==> src/rtl/escalonador_pc_pkg.sv <==
`default_nettype none
// ============================================================================
// escalonador_pc_pkg -- scheduler FSM states, next-PC mux codes, output decode
// Rev 1.0
// ============================================================================
package escalonador_pc_pkg;

  typedef enum logic [2:0] {
    OCIOSO  = 3'd0,
    EXECUTA = 3'd1,
    PAUSA   = 3'd2,
    SALVA   = 3'd3,
    CARREGA = 3'd4
  } estado_t;

  localparam logic [1:0] c_ctrl_seq    = 2'b00;
  localparam logic [1:0] c_ctrl_hold   = 2'b10;
  localparam logic [1:0] c_ctrl_branch = 2'b11;

  typedef struct packed {
    logic [1:0] controle;
    logic       flag_pausa;
    logic       branch_forcado;
  } saida_t;

  // Mux-facing outputs for the state about to be entered.
  function automatic saida_t saida_estado(input estado_t e);
    saida_t s;
    s = '{controle: c_ctrl_hold, flag_pausa: 1'b1, branch_forcado: 1'b0};
    case (e)
      EXECUTA: s = '{controle: c_ctrl_seq,    flag_pausa: 1'b0, branch_forcado: 1'b0};
      CARREGA: s = '{controle: c_ctrl_branch, flag_pausa: 1'b0, branch_forcado: 1'b1};
      default: ;
    endcase
    return s;
  endfunction

endpackage
`default_nettype wire

==> src/rtl/escalonador_pc_seletor_rr.sv <==
`default_nettype none
// ============================================================================
// seletor_rr -- first set mask bit after i_atual, wrapping; i_atual itself last
// Rev 1.0
// ============================================================================
module seletor_rr #(
  parameter int N_CONTEXTOS = 4
) (
  input  logic [N_CONTEXTOS-1:0]         i_mascara,
  input  logic [$clog2(N_CONTEXTOS)-1:0] i_atual,
  output logic [$clog2(N_CONTEXTOS)-1:0] o_proximo,
  output logic                           o_valido
);

  localparam int ID_W = $clog2(N_CONTEXTOS);

  logic [ID_W-1:0] w_idx;

  // Scan from farthest to nearest so the nearest hit is the one that sticks.
  always_comb begin
    o_proximo = '0;
    o_valido  = 1'b0;
    w_idx     = '0;
    for (int k = N_CONTEXTOS; k >= 1; k--) begin
      w_idx = i_atual + ID_W'(k);
      if (i_mascara[w_idx]) begin
        o_proximo = w_idx;
        o_valido  = 1'b1;
      end
    end
  end

endmodule
`default_nettype wire

==> src/rtl/escalonador_pc.sv <==
`default_nettype none
// ============================================================================
// escalonador_pc -- round-robin time-sliced hardware context scheduler
// Rev 1.0
// ============================================================================
module escalonador_pc
  import escalonador_pc_pkg::*;
#(
  parameter int N_CONTEXTOS = 4,
  parameter int QUANTUM_W   = 16
) (
  input  logic                           clock,
  input  logic                           reset,
  input  logic [QUANTUM_W-1:0]           quantum,
  input  logic                           ativa_contexto,
  input  logic [$clog2(N_CONTEXTOS)-1:0] id_contexto,
  input  logic [31:0]                    pc_inicial,
  input  logic                           fim_contexto,
  input  logic                           branch_pendente,
  input  logic [31:0]                    endereco_atual,
  output logic [1:0]                     controle,
  output logic                           branch_forcado,
  output logic [31:0]                    endereco_contexto,
  output logic                           flag_pausa_contexto,
  output logic [$clog2(N_CONTEXTOS)-1:0] contexto_atual,
  output logic                           aceito
);

  localparam int ID_W = $clog2(N_CONTEXTOS);

  estado_t              r_estado;
  saida_t               r_saida;
  logic [N_CONTEXTOS-1:0] r_ativo;
  logic [31:0]          r_tabela [N_CONTEXTOS];
  logic [QUANTUM_W-1:0] r_contador;
  logic [QUANTUM_W-1:0] r_quantum;
  logic [ID_W-1:0]      r_atual;
  logic [31:0]          r_end_ctx;
  logic                 r_aceito;

  logic [ID_W-1:0]      w_prox;
  logic                 w_valido;
  logic                 w_outro;
  logic                 w_aceita;
  logic [QUANTUM_W-1:0] w_limite;

  seletor_rr #(.N_CONTEXTOS(N_CONTEXTOS)) u_seletor (
    .i_mascara (r_ativo),
    .i_atual   (r_atual),
    .o_proximo (w_prox),
    .o_valido  (w_valido)
  );

  // The running context is always active in EXECUTA, so a different pick means
  // at least one other context is waiting.
  assign w_outro  = w_valido && (w_prox != r_atual);
  assign w_limite = (r_quantum == '0) ? '0 : r_quantum - QUANTUM_W'(1);
  assign w_aceita = ativa_contexto &&
                    ((r_estado == OCIOSO) ||
                     (((r_estado == EXECUTA) || (r_estado == PAUSA)) && (id_contexto != r_atual)));

  always_ff @(posedge clock) begin
    if (!reset) begin
      r_estado   <= OCIOSO;
      r_saida    <= saida_estado(OCIOSO);
      r_ativo    <= '0;
      r_contador <= '0;
      r_quantum  <= '0;
      r_atual    <= '0;
      r_end_ctx  <= '0;
      r_aceito   <= 1'b0;
      for (int i = 0; i < N_CONTEXTOS; i++) r_tabela[i] <= '0;
    end else begin
      r_aceito <= w_aceita;
      if (w_aceita) begin
        r_tabela[id_contexto] <= pc_inicial;
        r_ativo[id_contexto]  <= 1'b1;
      end
      case (r_estado)
        OCIOSO: begin
          if (w_aceita) begin
            r_estado  <= CARREGA;
            r_saida   <= saida_estado(CARREGA);
            r_atual   <= id_contexto;
            r_end_ctx <= pc_inicial;
          end
        end
        CARREGA: begin
          r_estado   <= EXECUTA;
          r_saida    <= saida_estado(EXECUTA);
          r_contador <= '0;
          r_quantum  <= quantum;
        end
        EXECUTA: begin
          if (fim_contexto) begin
            r_ativo[r_atual] <= 1'b0;
            r_estado         <= PAUSA;
            r_saida          <= saida_estado(PAUSA);
          end else if (r_contador == w_limite) begin
            if (w_outro) begin
              r_estado <= PAUSA;
              r_saida  <= saida_estado(PAUSA);
            end else begin
              r_contador <= '0;
              r_quantum  <= quantum;
            end
          end else begin
            r_contador <= r_contador + QUANTUM_W'(1);
          end
        end
        PAUSA: begin
          if (!branch_pendente) begin
            r_estado <= SALVA;
            r_saida  <= saida_estado(SALVA);
          end
        end
        SALVA: begin
          r_tabela[r_atual] <= endereco_atual;
          if (w_valido) begin
            r_estado  <= CARREGA;
            r_saida   <= saida_estado(CARREGA);
            r_atual   <= w_prox;
            r_end_ctx <= (w_prox == r_atual) ? endereco_atual : r_tabela[w_prox];
          end else begin
            r_estado <= OCIOSO;
            r_saida  <= saida_estado(OCIOSO);
          end
        end
        default: begin
          r_estado <= OCIOSO;
          r_saida  <= saida_estado(OCIOSO);
        end
      endcase
    end
  end

  assign controle            = r_saida.controle;
  assign flag_pausa_contexto = r_saida.flag_pausa;
  assign branch_forcado      = r_saida.branch_forcado;
  assign endereco_contexto   = r_end_ctx;
  assign contexto_atual      = r_atual;
  assign aceito              = r_aceito;

endmodule
`default_nettype wire

==> config.mk <==
export PLATFORM = ihp-sg13g2
export DESIGN_NAME = escalonador_pc
export DESIGN_NICKNAME = d
export VERILOG_FILES = /design/src/rtl/escalonador_pc_pkg.sv /design/src/rtl/escalonador_pc_seletor_rr.sv /design/src/rtl/escalonador_pc.sv
export SDC_FILE = /design/constraint.sdc
export NUM_CORES = 1
export LEC_CHECK = 0
export BUFFER_PORTS_ARGS = -buffer_cell sg13g2_buf_2
export CORE_AREA = 22 22 208 229
export DETAILED_ROUTE_END_ITERATION = 8
export DIE_AREA = 0 0 230 251
export PLACE_DENSITY = 0.84
export SETUP_SLACK_MARGIN = 0.3
export SKIP_LAST_GASP = 1
export SLEW_MARGIN = 10
export SYNTH_ARGS = -nofsm -noshare
export SYNTH_HDL_FRONTEND = slang
export SYNTH_SLANG_ARGS = --single-unit
==> constraint.sdc <==
create_clock -name clock -period 3.85 [get_ports clock]
set_input_delay 0.385 -clock clock [delete_from_list [all_inputs] [get_ports clock]]
set_output_delay 0.385 -clock clock [all_outputs]
set_load 0.01 [all_outputs]
Word-level counts from Yosys, hierarchy flattened
Memory sizes are Yosys's and may differ from the RTL's.
Cells that the tools add are included.
W data, S select, Z words.
{"block": "word_totals", "register_bits": 78, "latchBits": 0, "ramBits": 128, "rom_bits": 0, "input_bits": 87, "output_inout_bits": 39, "word_cells": 127, "mem_count": 1}
{"block": "classes", "addsub": 5, "multipliers": 0, "div_mod_pow": 0, "order_cmp": 7, "eq_ne": 17, "shifts": 0, "mux": 67, "bitwise": 3, "n_reduce_logical": 17}
{"name": "r_tabela", "words": 4, "width": 32, "read_ports": 1, "rd_clocked_by_memory_dff": 0, "wr": 4, "line": "escalonador_pc.sv:34", "text": "logic [31:0] r_tabela [N_CONTEXTOS];"}
{"cell": "$mux W32", "count": 5}
{"cell": "$mux W16", "count": 7}
{"cell": "$pmux W16 S2", "count": 2}
{"cell": "$pmux W32 S2", "count": 1}
{"cell": "$reduce_or A32 Y1", "count": 2}
{"cell": "$mux W4", "count": 9}
{"cell": "$mux W3", "count": 7}
{"cell": "$pmux W4 S5", "count": 1}
{"cell": "$mux W1", "count": 19}
{"cell": "$add A16 B1 Y16 const B", "count": 1}
{"cell": "$eq A16 B16 Y1", "count": 1}
{"cell": "$logic_not A16 Y1", "count": 1}
{"cell": "$mux W2", "count": 8}
{"cell": "$sub A16 B1 Y16 const B", "count": 1}
{"cell": "$lt A2 B3 Y1 const B", "count": 5}
{"cell": "$pmux W3 S5", "count": 1}
{"cell": "$ne A2 B2 Y1 const B", "count": 5}
{"cell": "$bmux W1 S2", "count": 4}
{"cell": "$reduce_and A4 Y1", "count": 2}
{"cell": "$eq A3 B2 Y1 const B", "count": 2}
{"cell": "$ne A3 B3 Y1 const B", "count": 2}
{"cell": "$reduce_and A3 Y1", "count": 2}
{"cell": "$logic_and A1 B1 Y1", "count": 5}
{"cell": "$add A2 B2 Y2 const B", "count": 2}
{"cell": "16 further kinds", "count": 21}

Depth between registers and ports, before layout
Gate-level depths: netlist (run 1).
{"block": "logic_depth", "word_depth": 12, "depth_mapped": 14, "ltp_nobuf": 9}

By module
Synthesis (run 1) repeated with hierarchy kept, for this count alone.
{"block": "hier_totals", "cells_unflattened": 1224, "area_unflattened_um2": 21971.9}
{"module": "escalonador_pc", "n_inst": 1, "cells_per_inst": 1209, "area_per_inst_um2": 21830.4, "seq_area_each_um2": 9993.7}
{"module": "seletor_rr", "n_inst": 1, "cells_per_inst": 15, "area_per_inst_um2": 141.5, "seq_area_each_um2": 0.0}

Worst setup path after synthesis (run 1)
OpenSTA, ideal clock, no wires.
{"block": "synth_timing", "path_type": "register to register", "from": "reg r_quantum[0]", "to": "reg r_quantum[10]", "setup_ns": 0.128, "t_arrival_ns": 1.800, "required_time_ns": 3.722, "slack_ns": 1.922, "stages_incl_launch_ff": 15, "path_buffers": 5, "synth_period_minus_slack_ns": 1.928, "path_cell_list": "dfrbpq_1 buf_16 or4_1 buf_4 nor3_2 buf_8 and4_1 a221oi_1 nor4_2 nand4_1 o21ai_1 buf_8 buf_16 or2_1 a21oi_2"}
{"block": "synth_between", "elab_chain_cells": 5, "elab_cells_between_ends": 6, "cone_classes": "add/sub (1); eq/ne (2); mux (1); reduce/logical (2)"}
{"item": "start, declared", "line": "escalonador_pc.sv:36", "text": "logic [QUANTUM_W-1:0] r_quantum;"}
{"item": "start signal, assigned", "line": "escalonador_pc.sv:92", "text": "r_quantum <= quantum;"}
{"item": "start signal, assigned", "line": "escalonador_pc.sv:105", "text": "r_quantum <= quantum;"}
{"item": "$sub A16 B1 Y16 / $logic_not A16 Y1 (equally long branches)", "line": "escalonador_pc.sv:57", "text": "assign w_limite = (r_quantum == '0) ? '0 : r_quantum - QUANTUM_W'(1);"}
{"item": "$mux W16 *", "line": "escalonador_pc.sv:57"}
{"item": "$eq A16 B16 Y1 *", "line": "escalonador_pc.sv:99", "text": "end else if (r_contador == w_limite) begin"}
{"item": "$ne A2 B1 Y1 (no source line) *"}
{"item": "$reduce_and A4 Y1 (no source line) *"}
Mark *: on every way between the ends. The rest lies on a longest branch, timed or not.
A chain may end at the register's enable or synchronous reset.

Worst setup path after layout (run 1)
{"block": "layout_timing", "from": "reg r_quantum[0]", "to": "reg r_quantum[12]"}
The elaborated chain is that of the path after synthesis.

==> results of run 1 <==
[through the flow]
step / std cells / instance area [um^2] / hold slack [ps]
after global routing: 1497 / 23900 / 235
after detailed placement: 1463 / 22500 / 277
final: 1497 / 23900 / 260
after global placement: 1463 / 22500 / 271
after floorplan: 1347 / 22000 / 262
after CTS: 1497 / 23900 / 237
[metal layers]
metal	vias up	wire length, um	track usage (%)
Metal5	-	16	0
Metal3	292	16900	13.5
Metal4	4	2050	0.700
Metal1	4797	-	-
Metal2	4273	23000	24.8
[area by class of cell]
class	instances	share of cell area (%)
Sequential cell	204	41.8
Multi-Input combinational cell	766	36.8
Timing Repair Buffer	240	8.24
Tie cell	204	6.19
Clock buffer	33	5.80
Inverter	49	1.11
Clock inverter	1	0.0455
[layout by cell type (no fill, tap or decap), types with 8 or more instances in the layout]
cell      count
dfrbpq_1    204
tiehi       204
o21ai_1     189
nand3_1     126
buf_2       126
buf_1       114
mux2_1       76
nand2_1      70
a22oi_1      70
inv_1        49
nor2_1       35
mux4_1       32
buf_16       28
a21oi_1      22
nor3_1       22
and2_1       17
nor2b_1      16
nand2b_1     12
or2_1        10
a221oi_1      8
a21o_1        8
[cell families (layout without fill, tap and decap cells)]
group	Yosys count	in the layout	synth area share, %
XOR/XNOR	11	11	0.779
AND/OR/NAND/NOR	347	347	15.2
flip-flops	204	204	48.8
multiplexers	108	108	12.7
AO/OA/AOI/OAI	300	300	14.3
buffers and inverters	173	323	8.17
other	1	204	0.0354
[state kept, by name, summed over array words and instances, names as in the netlist]
register and cells:
aceito 1, contexto_atual 2, controle 1, r_estado 3, flag_pausa_contexto 1, endereco_contexto 32, r_quantum 16, r_ativo 4
r_tabela 128, r_contador 16
[power by group through the flow]
| stage | registers, mW | clock network, mW | logic [mW] |
|---|---|---|---|
| 3_3_place_gp | 3.04 | 0 | 0.607 |
| 6_report | 3.02 | 1.76 | 0.632 |
| 2_1_floorplan | 3.03 | 0 | 0.502 |
| 3_5_place_dp | 3.05 | 0 | 0.620 |
| 4_1_cts | 3.02 | 1.78 | 0.623 |
| 5_1_grt | 3.03 | 1.85 | 0.687 |
[synthesized netlist by cell type, types with 17 or more instances]
master and number:
mux2_1 76, dfrbpq_1 204, o21ai_1 189, inv_1 49, and2_1 17, nand2_1 70, nand3_1 126, a22oi_1 70
mux4_1 32, buf_1 80, nor2_1 35, a21oi_1 22, nor3_1 22
[worst max-delay path: cells and delay by family, from the launching register on]
| kind | cells | cell delay [ps] |
|---|---|---|
| simple gates | 6 | 1260 |
| buf+inv | 3 | 600 |
| compound gates | 3 | 580 |
| flops | 1 | 230 |
[worst max path at each step]
| stage | startpoint | endpoint | cells after the start |
|---|---|---|---|
| 4_1_cts | r_quantum[0]$_SDFFE_PN0P_ | r_quantum[12]$_SDFFE_PN0P_ | 12 |
| 3_3_place_gp | r_quantum[0]$_SDFFE_PN0P_ | r_quantum[12]$_SDFFE_PN0P_ | 12 |
| 2_1_floorplan | r_quantum[0]$_SDFFE_PN0P_ | r_quantum[10]$_SDFFE_PN0P_ | 14 |
| 6_report | r_quantum[0]$_SDFFE_PN0P_ | r_quantum[12]$_SDFFE_PN0P_ | 12 |
| 5_1_grt | r_quantum[0]$_SDFFE_PN0P_ | r_quantum[2]$_SDFFE_PN0P_ | 12 |
| 3_5_place_dp | r_quantum[0]$_SDFFE_PN0P_ | r_quantum[12]$_SDFFE_PN0P_ | 12 |
==> metrics.txt, run 1 <==
area leader, netlist dfrbpq_1; Root Driver buf_8; area grow syn2layout 16.8%; fill count ~1,900; Cells after Synth 1,144; vias in the first global route slightly above 9,000; Max Cap Viol 0; ant diodes 0; CTS tree built; launching point of the worst reg2reg path r_quantum[0]$_SDFFE_PN0P_; Primary FF master, synth dfrbpq_1; slew at the pin closest to its max-slew limit approximately 770 ps; r2r worst-path depth 12; final wirelength approximately 42,000 um; switching fraction of total power 18.4%; Die Wd about 230 um; Crit-path slowest cell o21ai_1; post-DP HPWL around 33,000 um; WHS Endpoint r_quantum[8]$_SDFFE_PN0P_; Power Dens Cells between 200 and 250 mW/mm^2; hold_sp quantum[8]; Rows between 50 and 60; vias post-DR 9,366; Gate power share 11.7%; port buffer count between 100 and 150; Internal approximately 4.4 mW; GRT overflow 0; top cells by area, synth dfrbpq_1 (49%), o21ai_1 (8.4%), mux2_1 (6.7%); initial antenna violation count 0; dpl ws 1090 ps; core area between 0.03 and 0.04 mm^2; final core utilization between 60% and 70%; crit path max fanout 8; Tot Pwr between 5 and 6 mW; Yosys cell types 38; Max Slew Vio Count 0; via/cell ratio 6.26; clock sinks just over 200; VDD IR-drop max just over 6 mV; wire per inst 28.0 um; DRC violations left 0; Worst slew margin between 60% and 70%; final net count 1,583; H-tree Lvls 2; Arrival @ worst endpoint around 3000 ps; Fin Clk Skew 7.81 ps; clk buf depth 3; FF-to-FF End r_quantum[12]$_SDFFE_PN0P_; total track usage 9.41%; NetSw around 1000 uW; drt initial violations roughly 570; r2r setup slk ~1100 ps; RSZ-0062 raised after global routing false; ANT nets after route 0; routability congestion estimate about 0.53; fmax between 0.3 and 0.4 GHz; area occupied by multi-input gates between 0.008 and 0.009 mm^2; Crit. End Element flip-flop; first-pass GRT wire length 63,700 um; Clock power frac 32.5%; Tcrit/Tclk final approximately 73%; hold depth 3; Skew-Pair Late Insertion Delay 300 ps; share of cells above drive strength 1 11.6%; Avg Cell Area, Syn ~18 um^2; die area 0.0577 mm^2; Flop pwr share a little under three fifths; Storage cell area around 0.010 mm^2; initial core utilization approximately 54%; Worst Hold Class in2reg; CP Launch Type flip-flop; Post-CTS Hold Buffers 0; final setup violating endpoints 0; Seq cells post-synth a little over 200; Die Span Y ~250 um; Syn. warnings 1; crit-path max cell delay approximately 470 ps; Pre-antenna DRT Iters 5; Pleak just over 1000 nW; postcts setup bufs 0; max-fanout violation count 0; fin crit period 2800 ps; synthesized cell area about 0.02 mm^2; CTS Buf Count 31; Tapcell Cnt 0; final worst slack 1050 ps; Setup Crit Path Kind reg2reg; share of the synthesized area in the top cell type 48.8%; CP required about 4000 ps; top-level I/O count roughly 130; register area share after synthesis between 40 and 50%; worst path cell trace or4_1 -> nor3_2 -> buf_1 -> and4_1 -> a221oi_1 -> nor4_2 -> nand4_1 -> o21ai_1 -> buf_1 -> buf_1 -> nand3_1 -> o21ai_1; outcome finished clean; Crit path top cell by count buf_1; Hold Violations, Final 0; Final TNS setup 0 ps; Post-CTS Resized 0; largest net degree at the start of global routing 9; clk slew on worst S/H paths 30 ps
Power figures use the tool's default switching activity.
==> run 2, diff against run 1 <==
- CORE_AREA: 22 22 208 229 -> 22 22 209 231
- DIE_AREA: 0 0 230 251 -> 0 0 231 253
- PLACE_DENSITY: 0.84 -> 0.86
- clock period: 3.85 -> 2.3 ns (I/O delays scaled with it)
==> run 2 against run 1 <==
Against the previous run:
- critical path depth grew 2
- sequential power grew 68%
- cell count grew 4.5%
- sequential share of layout area shrank 1.4 points
- design area grew 3.7%
- maximum frequency grew 34%
- flip-flop and latch count is the same
- clock skew shrank 2.6 ps
- global-route usage grew 0.30 points
- first-iteration DRC count grew 40%
- die area grew 1.2%
==> metrics.txt, run 2 (synthesis results as in run 1) <==
Largest register FFs 128 (unchanged); Tapcell Cnt 0 (unchanged); Pleak 1040 nW (was 1010 nW); clock sinks 204 (unchanged); routability congestion estimate 0.547 (was 0.532); Arrival @ worst endpoint 2240 ps (was 2950 ps); vias post-DR 9,953 (was 9,366); initial antenna violation count 0 (unchanged); Max Cap Viol 0 (unchanged); via/cell ratio 6.36 (was 6.26); Tcrit/Tclk final 90.6% (was 72.6%); Crit-path slowest cell or4_1 (was o21ai_1); most common cell after layout, fill and taps aside tiehi; Setup Crit Path Kind reg2reg (unchanged); most frequent cells in the layout tiehi (204), dfrbpq_1 (198), o21ai_1 (189), buf_2 (161), nand3_1 (126) (was dfrbpq_1 (204), tiehi (204), o21ai_1 (189), nand3_1 (126), buf_2 (126)); worst path cell trace or4_1 -> buf_4 -> buf_1 -> nor2_2 -> a22oi_1 -> a221oi_1 -> and4_1 -> nand4_1 -> buf_2 -> o21ai_1 -> buf_8 -> buf_2 -> nand3_1 -> o21ai_1 (was or4_1 -> nor3_2 -> buf_1 -> and4_1 -> a221oi_1 -> nor4_2 -> nand4_1 -> o21ai_1 -> buf_1 -> buf_1 -> nand3_1 -> o21ai_1); RSZ-0062 raised after global routing true (was false); worst setup path start r_quantum[2]$_SDFFE_PN0P_ (was r_quantum[0]$_SDFFE_PN0P_); H-tree Lvls 2 (unchanged); wire per inst 28.5 um (was 28.0 um); core area 0.0388 mm^2 (was 0.0379 mm^2); total track usage 9.72% (was 9.41%); vias in the first global route 9,755 (was 9,190); drt initial violations 796 (was 569); r2r worst-path depth 14 (was 12); CTS Buf Count 31 (unchanged); max-fanout violation count 0 (unchanged); FF-to-FF End r_quantum[2]$_SDFFE_PN0P_ (was r_quantum[12]$_SDFFE_PN0P_); CTS tree built (unchanged); final wirelength 44,600 um (was 42,000 um); Fin Hold WS 101 ps (was 260 ps); ant diodes 0 (unchanged); Pre-antenna DRT Iters 5 (unchanged); Rows 55 (was 54); hold depth 3 (unchanged); CP Launch Type flip-flop (unchanged); Skew-Pair Late Insertion Delay 300 ps (about the same); Hold Violations, Final 0 (unchanged); clk slew on worst S/H paths 30 ps (about the same); Power Dens Cells 371 mW/mm^2 (was 226 mW/mm^2); crit-path max cell delay 270 ps (was 470 ps); outcome finished clean (unchanged); ANT nets after route 0 (unchanged); r2r setup slk 220 ps (was 1050 ps); Crit. End Element flip-flop (unchanged); instance count on the critical path 14 (was 12); fin crit period 2080 ps (was 2800 ps); port buffer count 125 (unchanged); Buf/Inv on CP 5 (was 3); share of cells above drive strength 1 16.1% (was 11.6%); Worst slew margin 86.3% (was 69.2%); Final TNS setup 0 ps (unchanged); GRT overflow 0 (unchanged); final net count 1,650 (was 1,583); DRC violations left 0 (unchanged); CP top delay family simple AND/OR/NAND/NOR gates (unchanged); Worst Hold Class in2reg (unchanged); VDD IR-drop max 5.15 mV (was 6.03 mV); CP required 2460 ps (was 4010 ps); slew at the pin closest to its max-slew limit 344 ps (was 772 ps); Root Driver buf_8 (unchanged); launching point of the worst reg2reg path r_quantum[2]$_SDFFE_PN0P_ (was r_quantum[0]$_SDFFE_PN0P_); largest reg by FF count r_tabela (unchanged); Max Slew Vio Count 0 (unchanged); final setup violating endpoints 0 (unchanged); fmax 0.480 GHz (was 0.358 GHz); top-level I/O count 126 (unchanged); clk buf depth 3 (unchanged); post-DP HPWL 33,900 um (was 32,500 um); crit path max fanout 7 (was 8); initial core utilization 52.8% (was 54.0%); first-pass GRT wire length 68,100 um (was 63,700 um); die area 0.0584 mm^2 (was 0.0577 mm^2); Die Wd 231 um (was 230 um); hold_sp quantum[7] (was quantum[8]); WHS Endpoint r_quantum[7]$_SDFFE_PN0P_ (was r_quantum[8]$_SDFFE_PN0P_); largest net degree at the start of global routing 9 (unchanged); Die Span Y 253 um (was 251 um); Fin Clk Skew 5.18 ps (was 7.81 ps); area grow syn2layout 21.0% (was 16.8%)
==> run 2: timing repair <==
| item | 4_1_cts | 5_1_grt |
|---|---|---|
| pin swaps | 13 | 29 |
| setup buffers | 19 | 22 |
| hold buffers | 0 | 0 |
| setup endpoints to repair | 49 | 167 |
| resized for setup | 19 | 36 |
==> run 2: worst register-to-register path, stage by stage, from the launching register on <==
cell and delay, ps:
dfrbpq_2 200, or4_1 270, buf_4 110, buf_1 70, nor2_2 110, a22oi_1 90, a221oi_1 170, and4_1 190
nand4_1 110, buf_2 120, o21ai_1 140, buf_8 130, buf_2 90, nand3_1 80, o21ai_1 70
==> run 2: per-stage QoR <==
step / cells / util (%) / power (mW) / area (um^2) / worst slack, ps
floorplan: 1347 / - / 5.92 / 22000 / 372
global placement: 1488 / 58.8 / 6.14 / 22800 / 156
global route: 1564 / 63.9 / 9.46 / 24800 / 84.1
finish: 1564 / 63.9 / 9.21 / 24800 / 217
CTS: 1542 / 63.0 / 9.16 / 24400 / 296
detailed placement: 1489 / 58.8 / 6.18 / 22800 / 30.9
==> run 2: worst max-delay path by stage <==
stage	endpoint	slack (ps)
after floorplan	r_quantum[10]$_SDFFE_PN0P_	370
after global placement	r_contador[2]$_SDFFE_PN0P_	160
after CTS	r_quantum[12]$_SDFFE_PN0P_	300
after detailed placement	r_quantum[8]$_SDFFE_PN0P_	30
after global routing	r_contador[2]$_SDFFE_PN0P_	80
final	r_quantum[2]$_SDFFE_PN0P_	220
==> run 2: cell type report <==
type                       instances  area [um^2]
clock buffer                      33         1390
clock inverter                     1         10.9
fill                            1852        14000
inverter                          49          267
multi-input combinational        766         8900
sequential                       204        10000
tie                              204         1480
timing repair buffer             307         2750
==> run 2: power by group <==
part	switching, mW	internal (mW)
Clock	1.04	1.92
Combinational	0.629	0.568
Sequential	0.0655	4.99
==> run 2: routing by layer <==
metal   wire, um  global-route usage [%]  part of all wire (%)  vias to the layer above
Metal1         -                       -                     -                     4940
Metal2     24200                    26.0                    54                     4580
Metal3     17600                    13.7                    39                      423
Metal4      2770                   0.648                   6.2                       10
Metal5        56                       0                  0.13                        -
